$ cat src/rtl/mips_pkg.sv
// rtl/mips_pkg.sv - shared types and constants for the MIPS32 fetch stage
//
// Purpose: PC-stage state encoding and datapath widths shared by
//          pc_next_unit and pc_target_sel.
package mips_pkg;

  localparam int PC_W   = 32;
  localparam int JIDX_W = 26;
  localparam logic [PC_W-1:0] PC_STEP = 32'd4;

  typedef enum logic [1:0] {
    BOOT  = 2'd0,
    FETCH = 2'd1,
    HOLD  = 2'd2,
    REDIR = 2'd3
  } pc_state_t;

endpackage

$ cat src/rtl/pc_target_sel.sv
// rtl/pc_target_sel.sv - redirect priority encoder and target address generator
//
// Purpose: picks the redirect target among JR, conditional branch and J.
//          Priority: jr > branch > jump (EX-stage sources beat the ID-stage one).
// Ports:
//   jr_i, jr_target_i            JR resolved in EX and its rs value
//   pc_src_i, br_base_i,
//   br_offset_i                  taken branch, PC+4 of branch, word offset
//   jump_i, jump_index_i         J/JAL decoded in ID and instr[25:0]
//   pc_i                         current fetch address (supplies jump region)
//   redirect_o                   any redirect source active
//   target_o                     selected target, bits [1:0] always 00
import mips_pkg::*;

module pc_target_sel (
  input  logic              jr_i,
  input  logic [PC_W-1:0]   jr_target_i,
  input  logic              pc_src_i,
  input  logic [PC_W-1:0]   br_base_i,
  input  logic [PC_W-1:0]   br_offset_i,
  input  logic              jump_i,
  input  logic [JIDX_W-1:0] jump_index_i,
  input  logic [PC_W-1:0]   pc_i,
  output logic              redirect_o,
  output logic [PC_W-1:0]   target_o
);

  logic [PC_W-1:0] br_target;
  logic [PC_W-1:0] j_target;

  // Offset is in words; the shift drops the two top bits, giving modulo-2^32 wrap.
  assign br_target = br_base_i + (br_offset_i << 2);
  // J keeps the 256 MB region of the current pc.
  assign j_target  = (pc_i & 32'hF000_0000) | {4'b0000, jump_index_i, 2'b00};

  assign redirect_o = jr_i | pc_src_i | jump_i;

  always_comb begin
    target_o = j_target;
    if (jr_i) begin
      target_o = jr_target_i & ~32'h3;
    end else if (pc_src_i) begin
      target_o = br_target & ~32'h3;
    end
  end

endmodule

$ cat src/rtl/pc_next_unit.sv
// rtl/pc_next_unit.sv - program counter register and fetch-address handshake
//
// Purpose: holds the PC, steps it on accepted fetches, redirects it on
//          jr/branch/jump and emits a one-cycle flush on every redirect.
// Ports:
//   clk, rst                     clock, async active-high reset
//   pc_src, br_base, br_offset   taken branch from EX
//   jump, jump_index             J/JAL from ID
//   jr, jr_target                JR from EX
//   stall                        hazard-unit hold
//   imem_ready                   instruction memory accepts the address
//   pc, pc_plus4                 fetch address (registered) and pc+4
//   fetch_valid, flush           registered request valid and squash pulse
import mips_pkg::*;

module pc_next_unit #(
  parameter logic [31:0] RESET_PC  = 32'h0000_0000,
  parameter int          BOOT_WAIT = 4
) (
  input  logic              clk,
  input  logic              rst,
  input  logic              pc_src,
  input  logic [PC_W-1:0]   br_base,
  input  logic [PC_W-1:0]   br_offset,
  input  logic              jump,
  input  logic [JIDX_W-1:0] jump_index,
  input  logic              jr,
  input  logic [PC_W-1:0]   jr_target,
  input  logic              stall,
  input  logic              imem_ready,
  output logic [PC_W-1:0]   pc,
  output logic [PC_W-1:0]   pc_plus4,
  output logic              fetch_valid,
  output logic              flush
);

  // Count value seen on the edge that ends the boot wait.
  localparam logic [3:0] BOOT_LAST = 4'(BOOT_WAIT - 1);

  pc_state_t       state_q;
  logic [3:0]      boot_cnt_q;
  logic [PC_W-1:0] pc_q;
  logic            fetch_valid_q;
  logic            flush_q;

  logic            redirect;
  logic [PC_W-1:0] target;
  logic            accept;

  pc_target_sel u_target_sel (
    .jr_i         (jr),
    .jr_target_i  (jr_target),
    .pc_src_i     (pc_src),
    .br_base_i    (br_base),
    .br_offset_i  (br_offset),
    .jump_i       (jump),
    .jump_index_i (jump_index),
    .pc_i         (pc_q),
    .redirect_o   (redirect),
    .target_o     (target)
  );

  assign accept   = fetch_valid_q & imem_ready;
  assign pc_plus4 = pc_q + PC_STEP;

  always_ff @(posedge clk or posedge rst) begin
    if (rst) begin
      state_q       <= BOOT;
      boot_cnt_q    <= 4'd0;
      pc_q          <= RESET_PC;
      fetch_valid_q <= 1'b0;
      flush_q       <= 1'b0;
    end else begin
      flush_q <= 1'b0;
      if (state_q == BOOT) begin
        // Redirect and stall have no meaning before the first fetch.
        boot_cnt_q <= boot_cnt_q + 4'd1;
        if (boot_cnt_q == BOOT_LAST) begin
          state_q       <= FETCH;
          fetch_valid_q <= 1'b1;
        end
      end else if (redirect) begin
        // Redirect beats stall and any accept happening this cycle.
        pc_q          <= target;
        flush_q       <= 1'b1;
        fetch_valid_q <= 1'b0;
        state_q       <= REDIR;
      end else if (stall) begin
        fetch_valid_q <= 1'b0;
        state_q       <= HOLD;
      end else begin
        // FETCH, or leaving HOLD/REDIR: the request is live next cycle.
        if (state_q == FETCH && accept) begin
          pc_q <= pc_plus4;
        end
        fetch_valid_q <= 1'b1;
        state_q       <= FETCH;
      end
    end
  end

  assign pc          = pc_q;
  assign fetch_valid = fetch_valid_q;
  assign flush       = flush_q;

endmodule

$ cat config.mk
export PLATFORM = ihp-sg13g2
export DESIGN_NAME = pc_next_unit
export DESIGN_NICKNAME = d
export VERILOG_FILES = /design/src/rtl/mips_pkg.sv /design/src/rtl/pc_target_sel.sv /design/src/rtl/pc_next_unit.sv
export SDC_FILE = /design/constraint.sdc
export NUM_CORES = 1
export LEC_CHECK = 0
export ABC_AREA = 1
export BUFFER_PORTS_ARGS = -buffer_cell sg13g2_buf_2
export CORE_UTILIZATION = 40
export DETAILED_ROUTE_END_ITERATION = 6
export GPL_ROUTABILITY_DRIVEN = 0
export PLACE_DENSITY = 0.64
export SYNTH_ARGS = -nofsm -noshare
export SYNTH_HDL_FRONTEND = slang
export SYNTH_HIERARCHICAL = 1
export SYNTH_SLANG_ARGS = --single-unit
$ cat constraint.sdc
create_clock -name clk -period 3.2 [get_ports clk]
set_input_delay 0.16 -clock clk [delete_from_list [all_inputs] [get_ports clk]]
set_output_delay 0.16 -clock clk [all_outputs]
set_load 0.01 [all_outputs]
==> run summary, run 1 <==
The number of nets still failing antenna checks after routing came out at 0. The worst setup path is launched from a register. For this design the top-level I/O count stands at between 150 and 200. Counting every instance in the synthesized netlist gives a little under 700. The global-route total usage across every layer came out at a little under a tenth. The count of port buffers added during placement is between 150 and 200.

The internal reg-to-reg setup slack came out at 0.57 ns. The wire length of the first global-routing pass is 30800 um. The number of sinks handled by clock tree synthesis came out at 40. The measured slew at the worst slew-check pin came out at about 0.37 ns.

Setup repair after global routing left no endpoint under its margin. The top cell type by total area after synthesis is sg13g2_dfrbpq_1. The area of combinational cells with multiple inputs is about 4600 sq um. Dividing the detail-routed wire length by the instance count gives 22.5 um. The die is ~170 um tall. The fraction of the core area covered by cells at the end of the flow came out at 51.9%. The capturing element type of the critical path is an output pin.

The placeable core region came out at roughly 18000 sq um. Entering global routing, the biggest net connects 9 pins. For this run, design rule violations remaining after detail routing come to 0.

Dividing the synthesized area by the synthesized cell count gives approximately 11 sq um. The max-fanout violation count is 0. The upper clock frequency limit is 0.349 GHz.

The number of global-route vias before repair came out at just under 5000. TritonCTS built the clock tree. The number of buffers inserted during clock tree synthesis is 9. The final period utilization is about nine tenths. In this run the most critical hold path is launched from stall. The final clock skew came out at ~0.0062 ns. The critical path is of the reg2out type.

The power density normalized to cell area came out at 158 nW/um^2. The count of synthesis-stage warnings from yosys came out at 4. Clock-pin slew was measured on the worst setup and hold paths at about 0.04 ns. The number of fillers in the final layout is between 1000 and 1500. The root buffer cell is sg13g2_buf_4. The number of H-tree levels is 3. The setup violation total in the final timing report is 0. The worst register-to-register path has a depth of 17. The origin of the worst setup path is pc[2]. The final layout net count came out at just over 1000. The total die area came out at about 29000 sq um. The number of antenna violations at the first check in global routing was 0.

At the later pin of the worst-skew pair, clock insertion delay measures 0.23 ns. Of all nets on the critical path, the largest fanout is 8. The share of post-route cells with drive strength above 1 came out at between 20 and 30%. Sequential cells were found to cover a little over a quarter of the synthesized design area.

The relative area change from synthesis to final layout came out at 25.4%. The vias after detailed routing is 4752. The number of well-tap cells placed came out at 0. The number of antenna cells inserted came out at 0.

The number of unique standard cell types used by synthesis is 29. The arrival time reported for the critical path endpoint came out at 2.70 ns. The cell at the slowest stage of the critical path is sg13g2_dfrbpq_1. The number of hold buffers added after cts came out at 0.

The run finished with clean final reports. The worst max-slew margin expressed relative to the limit came out at a little under nine tenths. The final period demand of the worst path came out at between 2 and 3 ns. Counting instances, the worst hold path has a depth of 3. Traced cell by cell, the critical path runs through nand2_2 -> nor3_2 -> nand4_1 -> nor3_2 -> nand4_1 -> buf_2 -> nor3_2 -> nand4_1 -> nor3_2 -> nand4_1 -> nor3_2 -> buf_8 -> nand3_1 -> nand2_1 -> nand2_1 -> buf_2. The detailed router's first-iteration violation count is 197. The flip-flop and latch area came out at 1960 sq um. The min-delay analysis places its worst path in the category in2reg.

The number of max-slew violations in the final report is 0. Global routing finished with a remaining overflow of 0. Summed over all layers, the routed wires come to around 20000 um.

The floorplan step set the die width to 172 um. The number of iterations in the first detailed-routing pass is 6. The most common flop cell mapped by yosys is sg13g2_dfrbpq_1.

In the routed layout, each cell is associated on average with a via count of about 5.3. The longest clock path from root to sink contains 2 buffers. The starting density of the core is between 40% and 50%.

The half-perimeter wire length after detailed placement is ~18000 um. The startpoint identified for the worst register-to-register timing path is pc[2]. By area the synthesized netlist is led by sg13g2_dfrbpq_1 26%, sg13g2_nand2_1 10%, sg13g2_o21ai_1 9.4%. The total power draw is 1.48 mW.

The count of endpoints failing hold in the final timing report came to 0. The initialized floorplan defines 35 standard-cell rows. The cell area after technology mapping came out at roughly 7500 sq um.

STA puts the critical path data required time at ~3.0 ns. The number of max-capacitance violations reported came out at 0. The worst-case vdd ir drop is 0.00192 V.

The delay of the slowest critical-path stage came out at 0.24 ns. In this run the static leakage power is just under 600 nW. The share of Yosys cell area claimed by the top area cell type came out at a little over a quarter. The commonest cells after synthesis are 115 x sg13g2_inv_1, 105 x sg13g2_nand2_1, 77 x sg13g2_o21ai_1. The library cell appearing most often on the critical path is sg13g2_nor3_2. The setup TNS is 0 ns. The total of flip-flops plus latches after synthesis came out at 40. Yosys instantiated no cell more often than sg13g2_inv_1.
[power breakdown]
part           switching [mW]  total [mW]  internal, mW
clock network           0.109       0.213         0.103
logic                   0.277       0.491         0.214
registers              0.0398       0.775         0.735
total                   0.427        1.48          1.05
[state kept, by name (all words and copies together) (netlist names)]
register	count
fetch_valid	1
boot_cnt_q	4
state_q	2
flush	1
pc	32
[area by class of cell]
cell class                      instances  share of cell area, %
Tie cell                                2                  0.155
Clock buffer                            9                   1.40
Multi-Input combinational cell        497                   49.2
Timing Repair Buffer                  227                   21.4
Sequential cell                        40                   20.9
Inverter                              117                   6.84
[metal layers]
layer   GRT usage, %  share of wire, %  wire length [um]
Metal2          23.3                54             10800
Metal3          14.2                44              8840
Metal4             0               2.3               456
Metal5             0                 0                 0
[path summary, 6_finish.rpt]
| path | end |
|---|---|
| setup / recovery | pc_plus4[30] |
| hold / removal | state_q[1] |
| setup reg to reg | pc[30] |
| hold reg to reg | boot_cnt_q[3] |
| max in group asynchronous | boot_cnt_q[3] |
| min in group asynchronous | pc[4] |
[layout by cell type (no fill, tap or decap)]
cell and count:
sg13g2_a22oi_1 27, sg13g2_mux2_1 2, sg13g2_nand2_2 36, sg13g2_nand3_1 37, sg13g2_nand3b_1 1, sg13g2_nand2_1 105, sg13g2_or2_2 4, sg13g2_inv_2 2
sg13g2_nor3_2 5, sg13g2_nor2b_1 11, sg13g2_buf_2 189, sg13g2_buf_1 37, sg13g2_nor2_1 54, sg13g2_tielo 2, sg13g2_nand4_1 8, sg13g2_inv_1 115
sg13g2_buf_8 1, sg13g2_xor2_1 9, sg13g2_xnor2_1 24, sg13g2_a221oi_1 1, sg13g2_and2_1 9, sg13g2_nand2b_1 12, sg13g2_o21ai_1 77, sg13g2_nand2b_2 2
sg13g2_dfrbpq_1 40, sg13g2_buf_4 9, sg13g2_a21oi_1 59, sg13g2_nor3_1 9, sg13g2_or2_1 5
[worst max-delay path, delay by kind of cell (launching register included)]
| family | cells | cell delay, ns |
|---|---|---|
| DFF | 1 | 0.24 |
| and+or+nand+nor | 13 | 1.91 |
| buffers and inverters | 3 | 0.33 |
[repair_timing]
action,in CTS,in global routing
gates resized for setup,0,0
endpoints found under the setup margin,0,8
setup buffers,0,4
[through the flow]
stage	instance area (sq um)	setup WS (ns)	hold slack [ns]	std cells
CTS	9320	0.104	0.141	888
floorplan	7470	0.694	0.260	681
global placement	9180	0.450	0.272	879
global route	9360	0.0177	0.156	892
detailed placement	9180	0.343	0.275	879
finish	9360	0.338	0.159	892
[cell families (layout without fill, tap and decap cells)]
| group | Yosys count | in the layout | share of synthesized area, % |
|---|---|---|---|
| and+or+nand+nor | 298 | 298 | 34.2 |
| xor gates and xnor gates | 33 | 33 | 6.42 |
| other | 1 | 2 | 0.0972 |
| AOI/OAI and AO/OA | 164 | 164 | 20.7 |
| DFF | 40 | 40 | 26.3 |
| buffers and inverters | 142 | 353 | 11.9 |
| muxes | 2 | 2 | 0.486 |
No activity file was read; power rests on OpenSTA's default activity.
==> inputs of run 2 (changes only) <==
==> constraint.sdc (replaced) <==
create_clock -name clk -period 3.2 [get_ports clk]
set_input_delay 0 -clock clk [delete_from_list [all_inputs] [get_ports clk]]
set_output_delay 0 -clock clk [all_outputs]
set_load 0.01 [all_outputs]
==> run 2 against run 1 <==
  * Critical path type unchanged
  * Fmax is 1.6% higher
  * Clock power about the same
  * Hold slack got worse by 0.030 ns
  * Highest routed layer unchanged
==> run summary, run 2 (synthesis results as in run 1) <==
The fraction of power consumed by combinational cells came out at 33.3%. The startpoint identified for the worst hold timing path is jr_target[29]. The number of global-route vias before repair came out at just under 5000. The worst register-to-register path begins at pc[2].

The summed area of non-filler cells in the final layout is 9340 sq um. The min-delay analysis places its worst path in the category in2reg. The setup path with the least slack is of type reg2out. The number of top-level pins came out at slightly below 200. Setup repair after global routing left no endpoint under its margin. The library cell used most frequently in the layout, excluding fill and tap cells, is sg13g2_buf_2.

0 antenna diodes ended up in the layout. The delay of the slowest critical-path stage is 0.25 ns. The worst setup path is captured at an output pin. The endpoint of the most critical register-to-register path is pc[30]. Global routing finished with a remaining overflow of 0.

The initial utilization of the core area, before any placement, comes to between 40% and 50%. The total net switching power came out at roughly 0.43 mW. In the layout the commonest cells are 190 x sg13g2_buf_2, 115 x sg13g2_inv_1, 105 x sg13g2_nand2_1, 77 x sg13g2_o21ai_1, 59 x sg13g2_a21oi_1.

The share of post-route cells with drive strength above 1 is between 20% and 30%. The area after detailed placement came out at a little over 9000 sq um. The flip-flop count of the largest register, all copies and words added came out at 32. The placeable core region came out at around 18000 sq um. The area of combinational cells with multiple inputs is 4610 sq um.

No sink is reached through more buffers than the 2 on the longest clock path. The static leakage power is roughly 570 nW. The number of instances on the worst hold path came out at 7. The type of element launching the critical path is a register.

The die outline height is 172 um. Traced cell by cell, the critical path runs through nand2_2 -> nor3_2 -> nand4_1 -> nor3_2 -> nand4_1 -> buf_2 -> nor3_2 -> nand4_1 -> nor3_2 -> nand4_1 -> buf_2 -> nor3_2 -> nand3_1 -> nand2_1 -> nand2_1 -> inv_1 -> buf_2. The part of the power in registers is a little over half. The power density normalized to cell area is between 150 and 200 nW/um^2. The flow ran to the end, and the final reports show no timing, DRC or antenna violations. The floorplan has 35 rows.

Using the TritonRoute via totals, the vias-per-cell ratio works out to 5.39. The path with the worst hold slack has its endpoint at pc[29]. The tool flagged a number of max-cap violations equal to 0.

The endpoint required time on the critical path is around 3.2 ns. The count of unresolved DRC violations after routing is 0. The TritonCTS clock tree is built. The total die area is just under 30000 sq um.

In this run the worst setup path begins at pc[2]. The wire length of the first global-routing pass came out at 31200 um. The number of H-tree levels came out at 3.

The detailed router's first-iteration violation count came out at 210. Post-CTS repair changed the size of 0 cells. Among the stages of the critical path, the cell type that occurs most often is sg13g2_nor3_2. The count of port buffers added during placement is ~190. The number of iterations in the first detailed-routing pass is 4. The total wirelength of the detailed-routed design came out at a little over 20000 um.

The worst register-to-register path has a depth of 17. At the later pin of the worst-skew pair, clock insertion delay measures between 0.2 and 0.25 ns. The depth of the critical timing path with buffers and inverters included came out at 17. Across every metal layer, demand over resource in global routing totals under 10%. The largest net degree at the start of global routing is 9. The final layout net count is roughly 1000. The number of standard cells in the layout, taps in and fillers out came out at between 800 and 900. The cell sitting at the root of the clock tree is a sg13g2_buf_4. The arrival time reported for the critical path endpoint is ~2.8 ns. The clock power share is 14.5%. The total internal power came out at 1.05 mW. The number of max-slew violations in the final report came out at 0. The fraction of power spent switching nets is 29.1%. The internal reg-to-reg setup slack came out at 0.47 ns. The worst max-slew margin expressed relative to the limit came out at roughly 85%. Static timing analysis puts the maximum clock frequency at 0.355 GHz. Summed over all failing endpoints, the final setup total negative slack is 0 ns. The flip-flop and latch area came out at between 1500 and 2000 sq um. Of all nets on the critical path, the largest fanout is 8. The number of sinks handled by clock tree synthesis is 40. The die is 172 um wide.

The relative area change from synthesis to final layout is 25.2%. The buffers plus inverters on the worst setup path came out at 4. The final period demand of the worst path is 2.82 ns. After filler insertion, the fill cell instance count of the layout stands at approximately 1200. The detail route stage leaves a number of antenna-violating nets equal to 0.

After layout, the worst path uses between 80% and 90% of the clock period. The family of cells with the greatest summed delay on the critical path is simple AND/OR/NAND/NOR gates. The max-fanout violation count is 0. The count of endpoints failing hold in the final timing report came out at 0. The measured slew at the worst slew-check pin came out at ~0.37 ns. The setup violation total in the final timing report is 0. The flow inserted 0 tap cells.

Detailed routing inserted a total of 4794 vias. The worst-case vdd ir drop came out at ~0.0018 V. The slowest stage of the critical path belongs to the cell sg13g2_nand4_1. The final clock skew came out at 0.00583 ns.

The half-perimeter wire length after detailed placement came out at around 18000 um. The post-placement cell count came out at just under 900. The routed length per instance came out at 23.0 um. The number of buffers inserted during clock tree synthesis came out at 9. The number of antenna violations at the first check in global routing is 0. The CTS clock-pin slew for the worst setup and hold paths came out at about 0.04 ns.
## run 2: what timing repair did
item / CTS / global route
setup endpoints to repair: 0 / 9
setup buffers: 0 / 4
endpoints found under the hold margin: 1 / 0
hold buffers: 1 / 0
## run 2: metal layers
| layer | track usage [%] | vias up | part of all wire (%) | routed length [um] |
|---|---|---|---|---|
| Metal1 | - | 2632 | - | - |
| Metal2 | 23.1 | 2089 | 53 | 10800 |
| Metal3 | 14.6 | 73 | 45 | 9170 |
| Metal4 | 0.0616 | 0 | 2.0 | 417 |
| Metal5 | 0 | - | 0 | 0 |
## run 2: worst max-delay path by stage
stage,end,slack (ns)
after floorplan,pc[28],0.69
after global placement,pc[30],0.43
after detailed placement,pc[30],0.29
after CTS,pc_plus4[29],0.19
after global routing,pc_plus4[29],0.11
final,pc_plus4[29],0.38
## run 2: per-stage QoR
stage | setup WS (ns) | hold WS [ns] | power [mW] | utilization (%)
after detailed placement | 0.292 | 0.226 | 1.28 | 50.8
after global placement | 0.432 | 0.226 | 1.27 | 50.8
after CTS | 0.191 | 0.114 | 1.49 | 51.6
after floorplan | 0.694 | 0.133 | 1.06 | -
after global routing | 0.105 | 0.142 | 1.57 | 51.8
final | 0.384 | 0.128 | 1.48 | 51.8
## run 2: final cells by class
type | count | share of cell area (%)
Clock buffer | 9 | 1.40
Inverter | 117 | 6.86
Timing Repair Buffer | 225 | 21.3
Tie cell | 2 | 0.155
Multi-Input combinational cell | 497 | 49.3
Sequential cell | 40 | 21.0
## run 2: tightest hold or removal path, delay by kind of cell
kind	cells	cell delay, ns
buffers and inverters	2	0.09
AND/OR/NAND/NOR	4	0.17
AO/OA/AOI/OAI	1	0.06
## run 2: power by group through the flow
stage / combinational (mW) / clock [mW] / sequential [mW]
detailed placement: 0.497 / 0 / 0.781
finish: 0.495 / 0.216 / 0.774
CTS: 0.500 / 0.219 / 0.774
global route: 0.555 / 0.236 / 0.780
floorplan: 0.277 / 0 / 0.783
global placement: 0.488 / 0 / 0.779
==> inputs of run 3 (changes only) <==
--- a/config.mk
+++ b/config.mk
@@ -7,6 +7,7 @@
 export LEC_CHECK = 0
 export ABC_AREA = 1
 export BUFFER_PORTS_ARGS = -buffer_cell sg13g2_buf_2
+export CORE_ASPECT_RATIO = 1.75
 export CORE_UTILIZATION = 40
 export DETAILED_ROUTE_END_ITERATION = 6
 export GPL_ROUTABILITY_DRIVEN = 0
==> constraint.sdc (replaced) <==
create_clock -name clk -period 2.9 [get_ports clk]
set_input_delay 0 -clock clk [delete_from_list [all_inputs] [get_ports clk]]
set_output_delay 0 -clock clk [all_outputs]
set_load 0.01 [all_outputs]
==> run 3 against run 2 <==
  * Critical path depth shrank 1
  * Final area rose by 1.5%
  * Sequential share of layout area fell by 0.31 points
  * Hold slack worse by 0.054 ns
  * Power grew 19%
  * Sequential cell count did not move
  * First-iteration DRC count rose by 30%
  * Highest routed layer unchanged
  * Sequential power increased by 10%
  * Clock skew is 0.0027 ns lower
  * Cell count increased by 0.79%
  * Worst setup slack got worse by 0.018 ns
  * Global-route usage about the same
==> run summary, run 3 (synthesis results as in run 1) <==
The count of endpoints failing hold in the final timing report came to 0. The number of H-tree levels came out at 3. The static leakage power came out at between 500 and 600 nW. Counting the buffers created by CTS gives 9.

The worst setup path is of the reg2out kind. The final layout net count came out at between 1000 and 1500. The wire length of the first global-routing pass came out at ~31000 um. The tree is rooted in a sg13g2_buf_8.

The pre-antenna-repair detailed-routing pass consisted of 4 iterations. The flow ran to the end, and the final reports show no timing, DRC or antenna violations. The hold-critical path endpoint is state_q[1]. The number of max-capacitance violations reported came out at 0. The vias after detailed routing is roughly 4900. The number of max-slew violations in the final report came out at 0. The max-fanout violation count came to 0.

The share of post-route cells with drive strength above 1 came out at approximately 28%. The worst setup path is launched from a register. The peak fanout along the critical path came out at 7.

Leaving out fill and tap cells, the most frequent cells in the layout are 189 x sg13g2_buf_2, 115 x sg13g2_inv_1, 105 x sg13g2_nand2_1, 77 x sg13g2_o21ai_1, 59 x sg13g2_a21oi_1. Setup repair after global routing left no endpoint under its margin. In this run the critical register-to-register path is captured at pc[30]. The count of unresolved DRC violations after routing came out at 0. The relative area change from synthesis to final layout came out at 27.0%. The internal reg-to-reg setup slack is 0.43 ns. The half-perimeter wire length after detailed placement is 17900 um. The flip-flop count of the largest register, all copies and words added is 32. STA puts the critical path data required time at about 2.9 ns.

The worst max-slew margin expressed relative to the limit came out at 89.9%. The worst-case vdd ir drop is 0.00342 V. The die outline height is roughly 220 um.

The power density normalized to cell area is about 190 nW/um^2. In this run the critical register-to-register path is launched from pc[2]. The number of instances on the worst hold path came out at 3. The count of port buffers added during placement is 188. At the worst endpoint, the arrival time is around 2.5 ns. The average via count per standard cell came out at around 5.4. The worst min-delay path startpoint is stall.

The CTS clock-pin slew for the worst setup and hold paths came out at ~0.03 ns. The worst setup path is captured at an output pin. The highest metal layer carrying signal wires in the routed design is Metal4. The number of antenna violations at the first check in global routing came out at 0.

The setup violation total in the final timing report is 0. The floorplan step defined a die boundary enclosing approximately 30000 sq um. The placeable core region came out at between 15000 and 20000 sq um. The number of core rows came out at 47. The setup TNS is 0 ns. Measured in cells, the most critical reg-to-reg path has a length of 17. Entering global routing, the biggest net connects 9 pins. The final clock skew is 0.00315 ns. The number of top-level pins is slightly below 200. The number of global-route vias before repair is about 4900.

The detailed router's first-iteration violation count came out at 273. The wire length on Metal2 is 10900 um. The number of antenna cells inserted came out at 0. The clock tree buffer depth came out at 2.

The total wirelength of the detailed-routed design came out at 20500 um. The aggregate global routing overflow came out at 0. The final period demand of the worst path is between 2 and 3 ns. The overall die width came out at 138 um. The global-route total usage across every layer came out at 9.25%. The fraction of the core area covered by cells at the end of the flow is about 52%. The routed length per instance is around 23 um.

Leaving out fill and tap cells, the most frequent cell in the layout is sg13g2_buf_2. The measured slew at the worst slew-check pin came out at approximately 0.25 ns. The length of routed Metal3 wiring came out at ~9000 um.

The min-delay analysis places its worst path in the category in2reg. Static timing analysis puts the maximum clock frequency at between 0.3 and 0.4 GHz. Buffers inserted to repair hold after CTS numbered 0. TritonCTS built the clock tree.

CTS saw 40 sinks. The starting density of the core came out at 40.9%. The wire length on Metal4 is roughly 670 um. The final period utilization came out at between 80% and 90%.

The count of nets left with antenna violations once routing finished came out at 0. The later-pin clock latency in the skew report is between 0.15 and 0.2 ns. The number of well-tap cells placed came out at 0.
==> run 3: cell types whose count changed in the layout (fill, tap and decap cells not counted) <==
cell / change
sg13g2_buf_1: +8
sg13g2_buf_2: -1
sg13g2_buf_4: -9
sg13g2_buf_8: +10
sg13g2_dlygate4sd3_1: -1
==> run 3: area by class of cell <==
type,count,area (sq um)
fillers,1170,8770
repair buffers,232,2040
multi-input cells,497,4610
clock buffers,9,212
flip-flops and latches,40,1960
tie cells,2,14.5
inverters,117,640
==> run 3: where the power goes <==
group | switching (mW) | internal (mW)
clock network | 0.138 | 0.227
registers | 0.0419 | 0.813
logic | 0.310 | 0.237
==> run 3: critical path: stages, from the launching register on <==
cell             delay [ns]
sg13g2_dfrbpq_1        0.24
sg13g2_nand2_2         0.11
sg13g2_nor3_2          0.10
sg13g2_nand4_1         0.22
sg13g2_nor3_2          0.12
sg13g2_nand4_1         0.10
sg13g2_buf_2           0.11
sg13g2_nor3_2          0.15
sg13g2_nand4_1         0.18
sg13g2_nor3_2          0.13
sg13g2_nand4_1         0.25
sg13g2_nor3_2          0.19
sg13g2_buf_8           0.12
sg13g2_nand3_1         0.10
sg13g2_nand2_1         0.07
sg13g2_nand2_1         0.07
sg13g2_buf_2           0.10
==> run 3: through the flow <==
stage	hold WS, ns	total power [mW]	cells	worst slack, ns	cell area, sq um
floorplan	0.133	1.17	681	0.394	7470
global placement	0.221	1.40	885	0.345	9230
detailed placement	0.228	1.41	885	0.271	9230
CTS	0.0674	1.78	894	0.189	9440
global route	0.0942	1.86	897	0.0719	9480
finish	0.0738	1.77	897	0.366	9480
==> run 3: worst max-delay path by stage <==
stage | startpoint | endpoint | cells after the start
2_1_floorplan | pc[2] | pc[28] | 14
3_3_place_gp | pc[2] | pc[30] | 15
3_5_place_dp | pc[2] | pc[30] | 15
4_1_cts | pc[2] | pc_plus4[30] | 14
5_1_grt | pc[2] | pc_plus4[30] | 16
6_report | pc[2] | pc_plus4[30] | 16
==> run 3: per-layer routing <==
metal / GRT usage (%) / vias up
Metal1: - / 2651
Metal2: 24.4 / 2115
Metal3: 14.0 / 111
Metal4: 0.0160 / 0
Metal5: 0 / -
==> run 3: timing repair <==
| item | CTS | global route |
|---|---|---|
| setup endpoints to repair | 0 | 9 |
| setup buffers | 0 | 3 |
| resized for setup | 0 | 0 |
